**src/rtl/i_buf_ds_ctrl.sv**
```systemverilog
// Enable sequencer and output conditioner for one differential input buffer.
// It powers the buffer up, waits out the settle time, then synchronizes, deglitches and watches for loss of signal.
module i_buf_ds_ctrl #(
    parameter int SETTLE_CYCLES = 16,
    parameter int FILTER_CYCLES = 3,
    parameter int SYNC_STAGES   = 2,
    parameter int LOS_CYCLES    = 1024
) (
    input  logic       CLK,
    input  logic       RST,
    input  logic       ENABLE_REQ,
    input  logic       BUF_O,
    output logic       BUF_EN,
    output logic       DATA_OUT,
    output logic       VALID,
    output logic       LOS,
    output logic [1:0] dbg_state
);

    localparam int SET_W = $clog2(SETTLE_CYCLES + 1);
    localparam int FLT_W = $clog2(FILTER_CYCLES + 1);
    localparam int LOS_W = (LOS_CYCLES > 0) ? $clog2(LOS_CYCLES + 1) : 1;

    localparam logic [SET_W-1:0] SETTLE_LAST = SET_W'(SETTLE_CYCLES - 1);
    localparam logic [FLT_W-1:0] FILT_LAST   = FLT_W'(FILTER_CYCLES - 1);
    localparam logic [LOS_W-1:0] LOS_LAST    = LOS_W'((LOS_CYCLES > 0) ? LOS_CYCLES - 1 : 0);
    localparam logic [LOS_W-1:0] LOS_MAX     = LOS_W'(LOS_CYCLES);

    typedef enum logic [1:0] {
        OFF    = 2'd0,
        SETTLE = 2'd1,
        ACTIVE = 2'd2
    } state_t;

    state_t             state;
    logic [SYNC_STAGES-1:0] sync_q;
    logic [SET_W-1:0]   settle_cnt;
    logic [FLT_W-1:0]   filter_cnt;
    logic [LOS_W-1:0]   los_cnt;
    logic               s;
    logic               data_update;

    initial begin
        if (SETTLE_CYCLES < 1 || FILTER_CYCLES < 1 || SYNC_STAGES < 2 || SYNC_STAGES > 4)
            $fatal(1, "%m: illegal parameter set");
    end

    assign s           = sync_q[SYNC_STAGES-1];
    assign data_update = (s != DATA_OUT) && (filter_cnt == FILT_LAST);
    assign dbg_state   = state;

    // The synchronizer runs regardless of state so S is already clean when settle completes.
    always_ff @(posedge CLK or negedge RST) begin
        if (!RST) sync_q <= '0;
        else      sync_q <= {sync_q[SYNC_STAGES-2:0], BUF_O};
    end

    // VALID is a level qualifier, not a handshake: DATA_OUT is usable on every cycle VALID is high
    // and there is no back-pressure.
    always_ff @(posedge CLK or negedge RST) begin
        if (!RST) begin
            state      <= OFF;
            BUF_EN     <= 1'b0;
            DATA_OUT   <= 1'b0;
            VALID      <= 1'b0;
            LOS        <= 1'b0;
            settle_cnt <= '0;
            filter_cnt <= '0;
            los_cnt    <= '0;
        end else if (state != OFF && !ENABLE_REQ) begin
            // Dropping the request beats settle completion, filter updates and LOS.
            state      <= OFF;
            BUF_EN     <= 1'b0;
            DATA_OUT   <= 1'b0;
            VALID      <= 1'b0;
            LOS        <= 1'b0;
            settle_cnt <= '0;
            filter_cnt <= '0;
            los_cnt    <= '0;
        end else begin
            case (state)
                OFF: begin
                    BUF_EN <= 1'b0;
                    if (ENABLE_REQ) begin
                        state      <= SETTLE;
                        BUF_EN     <= 1'b1;
                        settle_cnt <= '0;
                    end
                end
                SETTLE: begin
                    if (settle_cnt == SETTLE_LAST) begin
                        state      <= ACTIVE;
                        VALID      <= 1'b1;
                        DATA_OUT   <= s;
                        filter_cnt <= '0;
                        los_cnt    <= '0;
                        LOS        <= 1'b0;
                    end else begin
                        settle_cnt <= settle_cnt + 1'b1;
                    end
                end
                ACTIVE: begin
                    if (data_update) begin
                        DATA_OUT   <= s;
                        filter_cnt <= '0;
                        los_cnt    <= '0;
                        LOS        <= 1'b0;
                    end else begin
                        if (s != DATA_OUT) filter_cnt <= filter_cnt + 1'b1;
                        else               filter_cnt <= '0;
                        if (LOS_CYCLES > 0) begin
                            if (los_cnt != LOS_MAX) los_cnt <= los_cnt + 1'b1;
                            if (los_cnt == LOS_LAST) LOS <= 1'b1;
                        end
                    end
                end
                default: state <= OFF;
            endcase
        end
    end

endmodule

```
**config.mk**
```make
export PLATFORM = asap7
export DESIGN_NAME = i_buf_ds_ctrl
export DESIGN_NICKNAME = d
export VERILOG_FILES = /design/src/rtl/i_buf_ds_ctrl.sv
export SDC_FILE = /design/constraint.sdc
export NUM_CORES = 1
export LEC_CHECK = 0
export BUFFER_PORTS_ARGS = -buffer_cell BUFx2_ASAP7_75t_R
export CAP_MARGIN = 20
export CORE_UTILIZATION = 40
export CORNER = BC
export CTS_CLUSTER_SIZE = 28
export DETAILED_ROUTE_END_ITERATION = 8
export PLACE_DENSITY = 0.64
export SLEW_MARGIN = 0
export SYNTH_ARGS = -nofsm -noshare
export SYNTH_HDL_FRONTEND = slang
export SYNTH_SLANG_ARGS = --single-unit
```
**constraint.sdc**
```tcl
# times in ps, capacitances in fF
create_clock -name CLK -period 190 [get_ports CLK]
set_input_delay 38 -clock CLK [delete_from_list [all_inputs] [get_ports CLK]]
set_output_delay 38 -clock CLK [all_outputs]
set_load 2 [all_outputs]
```
# After elaboration in Yosys (flattened, before gate mapping)
# Cells that the tools add are included.
dict set report op_classes {
  reduce_logical 17
  n_mul 0
  n_shift 0
  div 0
  n_eq_ne 14
  add_sub_neg 3
  bitwise 0
  n_mux 33
  n_lt_le_gt_ge 0
}
# op n
set ops {}
lappend ops {{11-bit two-way mux} 4}
lappend ops {{11-bit one-hot mux with 2 select lines} 1}
lappend ops {{5-bit two-way mux} 3}
lappend ops {{3-bit AND reduction} 5}
lappend ops {{2-bit two-way mux} 7}
lappend ops {{1-bit two-way mux} 13}
lappend ops {{3-bit inequality test, second input constant} 4}
lappend ops {{11-bit by 1-bit adder with 11-bit output, second input constant} 1}
lappend ops {{11-bit by 10-bit equality test with 1-bit output, second input constant} 1}
lappend ops {{11-bit inequality test, second input constant} 1}
lappend ops {{5-bit one-hot mux with 2 select lines} 1}
lappend ops {{4-bit inequality test, second input constant} 2}
lappend ops {{2-bit nonzero test} 4}
lappend ops {{2-bit one-hot mux with 3 select lines} 1}
lappend ops {{3-bit nonzero test} 2}
lappend ops {{5-bit by 1-bit adder with 5-bit output, second input constant} 1}
lappend ops {{5-bit by 4-bit equality test with 1-bit output, second input constant} 1}
lappend ops {{2-bit equality test, second input constant} 2}
lappend ops {{1-bit one-hot mux with 2 select lines} 2}
lappend ops {{2-bit one-hot mux with 2 select lines} 1}
lappend ops {{2-bit AND reduction} 2}
lappend ops {{2-bit by 1-bit adder with 2-bit output, second input constant} 1}
lappend ops {{2-bit by 1-bit equality test with 1-bit output, second input constant} 1}
lappend ops {{1-bit logical AND} 2}
lappend ops {{4 further kinds} 4}
dict set report totals {
  latch_bits 0
  romBits 0
  inputBits 4
  mem_count 0
  register_bits 26
  output_inout_bits 6
  elab_cells 76
  ram_bits 0
}

# Longest topological paths before layout
# Gate-level depths: netlist of the first run.
dict set report logic_depth {
  word_depth 5
  ltp_mapped 7
  mapped_depth_nobuf 5
}

# Worst setup path after synthesis of the first run
# Ideal clock, no wire load.
dict set report synth_path {
  kind {reg-to-reg}
  startpoint {register settle_cnt[2]}
  endpoint {register los_cnt[7]}
  path_slack_ps -13.8
  t_required_ps 175.1
  arrival_ps 188.9
  period_less_slack_ps 203.8
  path_buffers 0
  path_stages_with_launch 6
  cell_sequence {DFFASRHQNx1 OR4x1 OR4x2 AOI22x1 AND2x2 AO32x1}
}
dict set report synth_via {
  elab_chain_len 3
}
# item line
set synth_lines {}
lappend synth_lines {{start, declared} 37} ;# logic [SET_W-1:0] settle_cnt;
lappend synth_lines {{start signal, assigned} 99} ;# settle_cnt <= settle_cnt + 1'b1;
lappend synth_lines {{5-bit by 4-bit equality test with 1-bit output} 91} ;# if (settle_cnt == SETTLE_LAST) begin
lappend synth_lines {{3-bit inequality test (no source line)} n/a}
lappend synth_lines {{3-bit AND reduction (no source line)} n/a}
lappend synth_lines {{end signal, assigned} 112} ;# if (los_cnt != LOS_MAX) los_cnt <= los_cnt + 1'b1;
lappend synth_lines {{end, declared} 39} ;# logic [LOS_W-1:0] los_cnt;
# No other way between the ends.
# A chain may end at the register's enable or synchronous reset.

# Worst setup path in the final report of the first run
dict set report layout_path {
  startpoint {register settle_cnt[0]}
  endpoint {register los_cnt[6]}
}
# Same word-level chain as after synthesis.

==> results.txt, run 1 <==
status - finished with violations
failing checks - negative setup slack
fin. max-slew vios - 0
delay-heaviest family, CP - simple AND/OR/NAND/NOR gates
die area - 85.3 um2
CTS tree - built
1st-iter DRT viols - 24
GRT Util Overall - 5.36%
Hold Crit Class - in -> async
RePlAce Congestion - 0.504
cell leakage power - 14.2 nW
count of warnings emitted by yosys - 1
Synth cell types - 31
critical path class - reg -> reg
Ports - 10
Synth Cell Area - 20.9 um2
worst path required time - 216 ps
unrepaired setup endpoints after global routing - true
CP endpoint - los_cnt[6]
Clock transition at path regs - 34 ps
Post-route DRC - 0
Cells after Synth - 151
antenna cells - 0
critical path startpoint - settle_cnt[0]
final setup margin - -3.88 ps
TritonCTS Buffers - 3
H-tree Lvls - 1
fill cell count - 269
total grt overflow - 0
port bufs - 9
Area Overhead vs Synth - 25.7%
Reg2Reg Setup Slack - -4 ps
Tcrit/Tclk final - 102%
total power - 0.307 mW
slowest stage delay, CP - 48 ps
Min Hold Slack - 6.00 ps
Peak Freq - 5160 MHz
min Tclk post-route - 194 ps
worst-skew pair later-pin latency - 38 ps
worst-margin pin slew - 84.6 ps
Setup crit end kind - flop
Mapped Avg Cell Area - 0.139 um2
Final HPWL DP - 273 um
largest net degree at the start of global routing - 27
commonest cells after routing, fill and taps aside - INVx1, DFFASRHQNx1, TIEHIx1, BUFx3, AO21x1
deepest clock path buffer count - 2
DR WL/cell - 1.45 um
global-route wire length before repair - 606 um
crit path max fanout - 8
CP cell instances - OR4x1 -> OR4x2 -> AOI22x1 -> AND4x1 -> AO21x2
DR pass1 iterations - 3
slew margin rel. - 73.6%
# clock sinks - 26
R2R depth - 5
Max IR drop VDD - 0.00288 V
Async S/R FF share, synth - 100%
Root Driver - BUFx2
final antenna-violating net count - 0
nets - 215
drt total wl - 381 um
row count - 26
die width - 9.23 um
arrival time at the worst endpoint - 220 ps
Seq/Total Area, Yosys - 47.1%
Die Y - 9.23 um
RR Endpoint - los_cnt[6]
core area - 50.4 um2
Via density - 5.75
routed vias - 1507
share of layout cells above drive strength 1 - 32.9%
critical path launch point type - flop
Hold Fails Final Rpt - 0
Max Cap Viol - 0
Initial Utilization - 41.5%
vias in the first global route - 1372
commonest non-fill, non-tap cell in the layout - INVx1
FF+latch count, synth - 26
total negative slack - -11.4 ps
crit path max-delay cell type - DFFASRHQNx1
ys flop type - DFFASRHQNx1
P per Cell Area - 11700 nW/um2
final setup vio count - 4
Worst path depth - 5
buffers and inverters on the worst path - 0
Setup Skew - 4.55 ps
r2r startpoint - settle_cnt[0]
-- sequential cells by signal (all words and copies together) (netlist names) --
| register | flops |
|---|---|
| los_cnt | 11 |
| BUF_EN | 1 |
| filter_cnt | 2 |
| DATA_OUT | 1 |
| VALID | 1 |
| LOS | 1 |
| sync_q | 2 |
| settle_cnt | 5 |
| dbg_state | 2 |
-- how the worst min path moves through the flow --
stage | startpoint | to | slack [ps] | depth (start not counted)
global placement | sync_q[0] | sync_q[1] | 32 | 1
floorplan | RST | BUF_EN | 21 | 0
detailed placement | sync_q[0] | sync_q[1] | 32 | 1
finish | RST | los_cnt[4] | 6 | 1
CTS | BUF_O | sync_q[0] | 6 | 2
global route | BUF_O | sync_q[0] | 5 | 2
-- cell type report --
cell class	count	area [um2]	share of cell area (%)
clock buffers	3	0.219	0.831
clock inverters	1	0.0729	0.277
inverters	30	1.33	5.04
multi-input cells	92	9.46	36.0
flip-flops and latches	26	9.86	37.5
well taps	52	1.52	5.76
tie cells	26	1.14	4.32
repair buffers	32	2.73	10.4
-- synth_stat cells, drive strengths merged (4+ instances only) --
master	count	area share, %
INV	30	6.3
NOR2	7	2.9
AND3	7	2.9
OR2	5	2.1
AOI21	4	2.2
DFFASRHQN	26	47
AO21	18	7.7
OA21	5	2.4
OR4	4	2.0
AND2	10	4.5
AO32	5	2.8
OR3	5	2.3
AND4	6	2.9
-- logic make-up (layout without fill, tap and decap cells) --
kind of cell           after synthesis  count (layout)  share of synthesized area (%)
flip-flops                          26              26                           47.1
AO/OA/AOI/OAI                       43              43                           22.2
buffers and inverters               33              66                           8.22
AND/OR/NAND/NOR                     47              48                           21.5
other                                1              26                          0.209
XOR/XNOR                             1               1                          0.766
-- stage by stage --
stage / area, um2 / std cells / util [%] / worst slack, ps
after global placement: 24.9 / 247 / 49.5 / -4.02
after CTS: 25.6 / 255 / 50.8 / -7.79
after floorplan: 22.0 / 176 / - / -10.1
final: 26.3 / 262 / 52.2 / -3.88
after detailed placement: 24.9 / 247 / 49.5 / -3.25
after global routing: 26.3 / 262 / 52.2 / -7.87
-- per-layer routing --
layer  GRT usage [%]  routed length, um  share of wire, %  vias up
M2              11.6                150                39      828
M6                 0                  0                 0        0
M4              1.71                 27               7.1        5
M1                 -                  -                 -      616
M5              1.09                  4               1.0        0
M3              11.4                198                52       58
M7                 0                  0                 0        -
-- report_power, final --
part / leakage [nW] / internal [mW] / switching (mW) / total (mW)
registers: 2.69 / 0.136 / 0.00650 / 0.143
logic: 11.3 / 0.0342 / 0.0401 / 0.0743
clock network: 0.179 / 0.0249 / 0.0648 / 0.0897
total: 14.2 / 0.195 / 0.111 / 0.307
-- timing repair --
| action | 4_1_cts | 5_1_grt |
|---|---|---|
| endpoints found under the hold margin | 1 | 0 |
| endpoints found under the setup margin | 10 | 11 |
| pin swaps | 6 | 7 |
| gates resized for setup | 1 | 2 |
| hold buffers | 1 | 0 |
| cloned | 0 | 1 |
| setup buffers | 3 | 6 |
(Power assumes the default switching activity.)
==> run 2, diff against run 1 <==
--- a/config.mk
+++ b/config.mk
@@ -11,7 +11,7 @@
 export CORNER = BC
 export CTS_CLUSTER_SIZE = 28
 export DETAILED_ROUTE_END_ITERATION = 8
-export PLACE_DENSITY = 0.64
+export PLACE_DENSITY_LB_ADDON = 0.1
 export SLEW_MARGIN = 0
 export SYNTH_ARGS = -nofsm -noshare
 export SYNTH_HDL_FRONTEND = slang
==> results.txt, run 2 (synthesized netlist as in run 1, its figures left out) <==
crit path max fanout - 8
unrepaired setup endpoints after global routing - true
critical path class - reg -> reg
critical path launch point type - flop
Max Cap Viol - 0
Hold Crit Class - in -> async
Top reg by flops - los_cnt
fin. max-slew vios - 0
Clock transition at path regs - 35 ps
die width - 9.23 um
P per Cell Area - 11800 nW/um2
FF+latch area - 9.86 um2
max reg flops - 11
slew margin rel. - 74.1%
Post-route DRC - 0
RePlAce Congestion - 0.499
failing checks - negative setup slack
Min Hold Slack - 6.04 ps
status - finished with violations
Initial Utilization - 41.5%
worst-skew pair later-pin latency - 39 ps
M3 WL - 190 um
Setup Skew - 5.32 ps
TritonCTS Buffers - 3
total power - 0.309 mW
# clock sinks - 26
CTS tree - built
nets - 215
Area Overhead vs Synth - 25.3%
share of layout cells above drive strength 1 - 32.9%
arrival time at the worst endpoint - 223 ps
global-route wire length before repair - 623 um
Die Y - 9.23 um
die area - 85.3 um2
cell leakage power - 13.8 nW
DR WL/cell - 1.44 um
commonest non-fill, non-tap cell in the layout - INVx1
port bufs - 9
H-tree Lvls - 1
row count - 26
M4 wire len - 26 um
Final HPWL DP - 271 um
Max IR drop VDD - 0.00302 V
GRT Util Overall - 5.53%
total grt overflow - 0
Setup crit end kind - flop
DR pass1 iterations - 3
deepest clock path buffer count - 2
largest net degree at the start of global routing - 27
drt total wl - 377 um
routed vias - 1559
multi-input logic area - 9.46 um2
antenna cells - 0
1st-iter DRT viols - 17
fill cell count - 282
Via density - 5.95
final setup vio count - 9
M2 Wirelength - 154 um
vias in the first global route - 1418
biggest regs - los_cnt (11), settle_cnt (5)
Root Driver - BUFx2
worst-margin pin slew - 82.9 ps
Peak Freq - 5070 MHz
worst path required time - 216 ps
Hold Fails Final Rpt - 0
commonest cells after routing, fill and taps aside - INVx1, DFFASRHQNx1, TIEHIx1, BUFx3, AO21x1
final antenna-violating net count - 0
Tcrit/Tclk final - 104%
core area - 50.4 um2
Ports - 10
min Tclk post-route - 197 ps
final setup margin - -7.16 ps
## run 2: changes by cell type in the layout (fill, tap and decap cells not counted)
cell / delta
BUFx2: +1
BUFx6f: -1
## run 2: worst max-delay path, cell delays in order (launching register included)
cell         delay (ps)
DFFASRHQNx1          49
OR4x1                33
OR4x2                37
AOI22x1              26
AND2x2               21
AO32x1               18
## run 2: layout make-up
class,instances,share of cell area [%]
tie cells,26,4.33
clock buffers,3,0.833
clock inverters,1,0.278
well taps,52,5.78
repair buffers,32,10.1
flip-flops and latches,26,37.6
multi-input cells,92,36.1
inverters,30,5.06
## run 2: final timing paths
path	start	to	slack [ps]	cells after the start
worst min register to register	sync_q[0]	sync_q[1]	32	1
worst min-delay path	RST	los_cnt[3]	6	1
worst max register to register	settle_cnt[2]	los_cnt[7]	-7	5
worst max-delay path	settle_cnt[2]	los_cnt[7]	-7	5
max in group asynchronous	RST	dbg_state[0]	162	1
min in group CLK	BUF_O	sync_q[0]	7	2
## run 2: what timing repair did
action,in CTS,in global routing
hold endpoints to repair,1,0
hold buffers,1,0
setup buffers,2,6
pin swaps,2,5
setup endpoints to repair,10,14
cloned,0,1
gates resized for setup,0,1
## run 2: report_power, final
group          leakage (nW)  internal, mW  total [mW]  switching (mW)
combinational          11.0        0.0359      0.0773          0.0414
clock                 0.179        0.0249      0.0897          0.0649
sequential             2.69         0.136       0.142         0.00519
total                  13.8         0.197       0.309           0.111
## run 2: layer usage
metal | GRT usage (%) | vias up | part of all wire [%]
M7 | 0 | - | 0
M5 | 1.44 | 0 | 1.3
M1 | - | 616 | -
M4 | 1.52 | 8 | 6.9
M3 | 11.1 | 69 | 50
M2 | 12.8 | 866 | 41
M6 | 0 | 0 | 0
## run 2: metrics by stage
step / area [um2] / util [%] / std cells / TNS, ps / setup WS (ps)
6_report: 26.2 / 52.1 / 262 / -33.8 / -7.16
4_1_cts: 25.6 / 50.7 / 255 / -60.0 / -12.2
3_3_place_gp: 25.0 / 49.7 / 248 / -40.8 / -8.31
3_5_place_dp: 25.0 / 49.7 / 248 / -68.4 / -11.7
5_1_grt: 26.2 / 52.1 / 262 / -96.7 / -13.1
2_1_floorplan: 22.0 / - / 176 / -54.0 / -10.1
==> run 3, diff against run 2 <==
--- a/config.mk
+++ b/config.mk
@@ -7,10 +7,11 @@
 export LEC_CHECK = 0
 export BUFFER_PORTS_ARGS = -buffer_cell BUFx2_ASAP7_75t_R
 export CAP_MARGIN = 20
-export CORE_UTILIZATION = 40
+export CORE_UTILIZATION = 51
 export CORNER = BC
 export CTS_CLUSTER_SIZE = 28
 export DETAILED_ROUTE_END_ITERATION = 8
+export MAX_ROUTING_LAYER = M5
 export PLACE_DENSITY_LB_ADDON = 0.1
 export SLEW_MARGIN = 0
 export SYNTH_ARGS = -nofsm -noshare
==> results.txt, run 3 (synthesized netlist as in run 1, its figures left out) <==
DR pass1 iterations - 2
arrival time at the worst endpoint - 218 ps
Final HPWL DP - 283 um
total grt overflow - 0
final setup vio count - 4
min Tclk post-route - 194 ps
row count - 23
Setup Skew - 4.42 ps
crit path max fanout - 8
design area - 26.5 um2
GRT Util Overall - 9.19%
M3 WL - 202 um
total power - 0.329 mW
Min Hold Slack - 7.36 ps
vias in the first global route - 1493
critical path launch point type - flop
die width - 8.41 um
H-tree Lvls - 1
unrepaired setup endpoints after global routing - true
Clock transition at path regs - 33 ps
Area Overhead vs Synth - 26.7%
cell leakage power - 14.5 nW
worst-skew pair later-pin latency - 38 ps
final antenna-violating net count - 0
total negative slack - -6.01 ps
deepest clock path buffer count - 2
slowest stage delay, CP - 47 ps
# clock sinks - 26
port bufs - 9
1st-iter DRT viols - 31
Hold Fails Final Rpt - 0
Top reg by flops - los_cnt
core area - 39.6 um2
biggest regs - los_cnt (11), settle_cnt (5)
share of layout cells above drive strength 1 - 34.1%
TritonCTS Buffers - 3
crit path max-delay cell type - DFFASRHQNx1
M2 Wirelength - 144 um
P per Cell Area - 12400 nW/um2
commonest cells after routing, fill and taps aside - INVx1, DFFASRHQNx1, TIEHIx1, BUFx3, AO21x1
status - finished with violations
Post-route DRC - 0
Root Driver - BUFx2
Max Cap Viol - 0
routed vias - 1578
Ports - 10
Die Y - 8.41 um
largest net degree at the start of global routing - 27
Tcrit/Tclk final - 102%
RePlAce Congestion - 0.557
antenna cells - 0
fin. max-slew vios - 0
Max IR drop VDD - 0.00522 V
die area - 70.7 um2
worst-margin pin slew - 81.1 ps
Via density - 6.07
commonest non-fill, non-tap cell in the layout - INVx1
final setup margin - -3.58 ps
Peak Freq - 5170 MHz
DR WL/cell - 1.47 um
worst path required time - 215 ps
drt total wl - 381 um
Setup crit end kind - flop
max reg flops - 11
critical path class - reg -> reg
Hold Crit Class - in -> reg
CTS tree - built
slew margin rel. - 74.7%
DP Area - 24.9 um2
Initial Utilization - 52.9%
global-route wire length before repair - 629 um
failing checks - negative setup slack
Setup WS pre-CTS - 0.0436 ps
fill cell count - 219
CP cell instances - OR4x1 -> OR4x2 -> AOI22x1 -> AND4x1 -> AO21x2
nets - 219
M4 wire len - 26 um
==> run 3: layout make-up <==
cell class                      instances  area (um2)  area share (%)
Sequential cell                        26        9.86            37.2
Multi-Input combinational cell         92        9.46            35.7
Timing Repair Buffer                   36        3.00            11.3
Tap cell                               46        1.34            5.06
Inverter                               30        1.33            5.00
Tie cell                               26        1.14            4.29
Clock buffer                            4       0.394            1.48
==> run 3: critical path: cells and delay by family, from the launching register on <==
kind	cells	cell delay (ps)
AOI/OAI and AO/OA	2	43
DFF	1	47
and+or+nand+nor	3	91
==> run 3: routing by layer <==
layer	up-vias	track usage (%)	share of wire [%]
M1	624	-	-
M2	874	14.7	38
M3	72	16.2	53
M4	8	1.26	6.8
M5	0	1.76	1.8
M6	0	-	0
M7	-	-	0
==> run 3: where the power goes <==
group | switching (mW) | internal [mW]
clock network | 0.0606 | 0.0454
logic | 0.0418 | 0.0395
registers | 0.00554 | 0.136
==> run 3: path summary, 6_finish.rpt <==
| check | to | cells past startpoint | startpoint | slack [ps] |
|---|---|---|---|---|
| min | sync_q[0] | 2 | BUF_O | 7 |
| max in group asynchronous | los_cnt[9] | 1 | RST | 163 |
| max | los_cnt[6] | 5 | settle_cnt[3] | -4 |
| min reg2reg | sync_q[1] | 1 | sync_q[0] | 33 |
| max reg2reg | los_cnt[6] | 5 | settle_cnt[3] | -4 |
| min in group asynchronous | los_cnt[5] | 1 | RST | 8 |
==> run 3: what timing repair did <==
action                     4_1_cts  5_1_grt
setup endpoints to repair        6        9
hold buffers                     1        0
gates cloned                     0        1
pin swaps                        1        2
resized for setup                0        1
setup buffers                    5        6
hold endpoints to repair         1        0
==> run 3: stage by stage <==
step	cells	util, %
2_1_floorplan	176	-
3_3_place_gp	243	63.0
3_5_place_dp	243	63.0
4_1_cts	253	65.3
5_1_grt	260	67.0
6_report	260	67.0
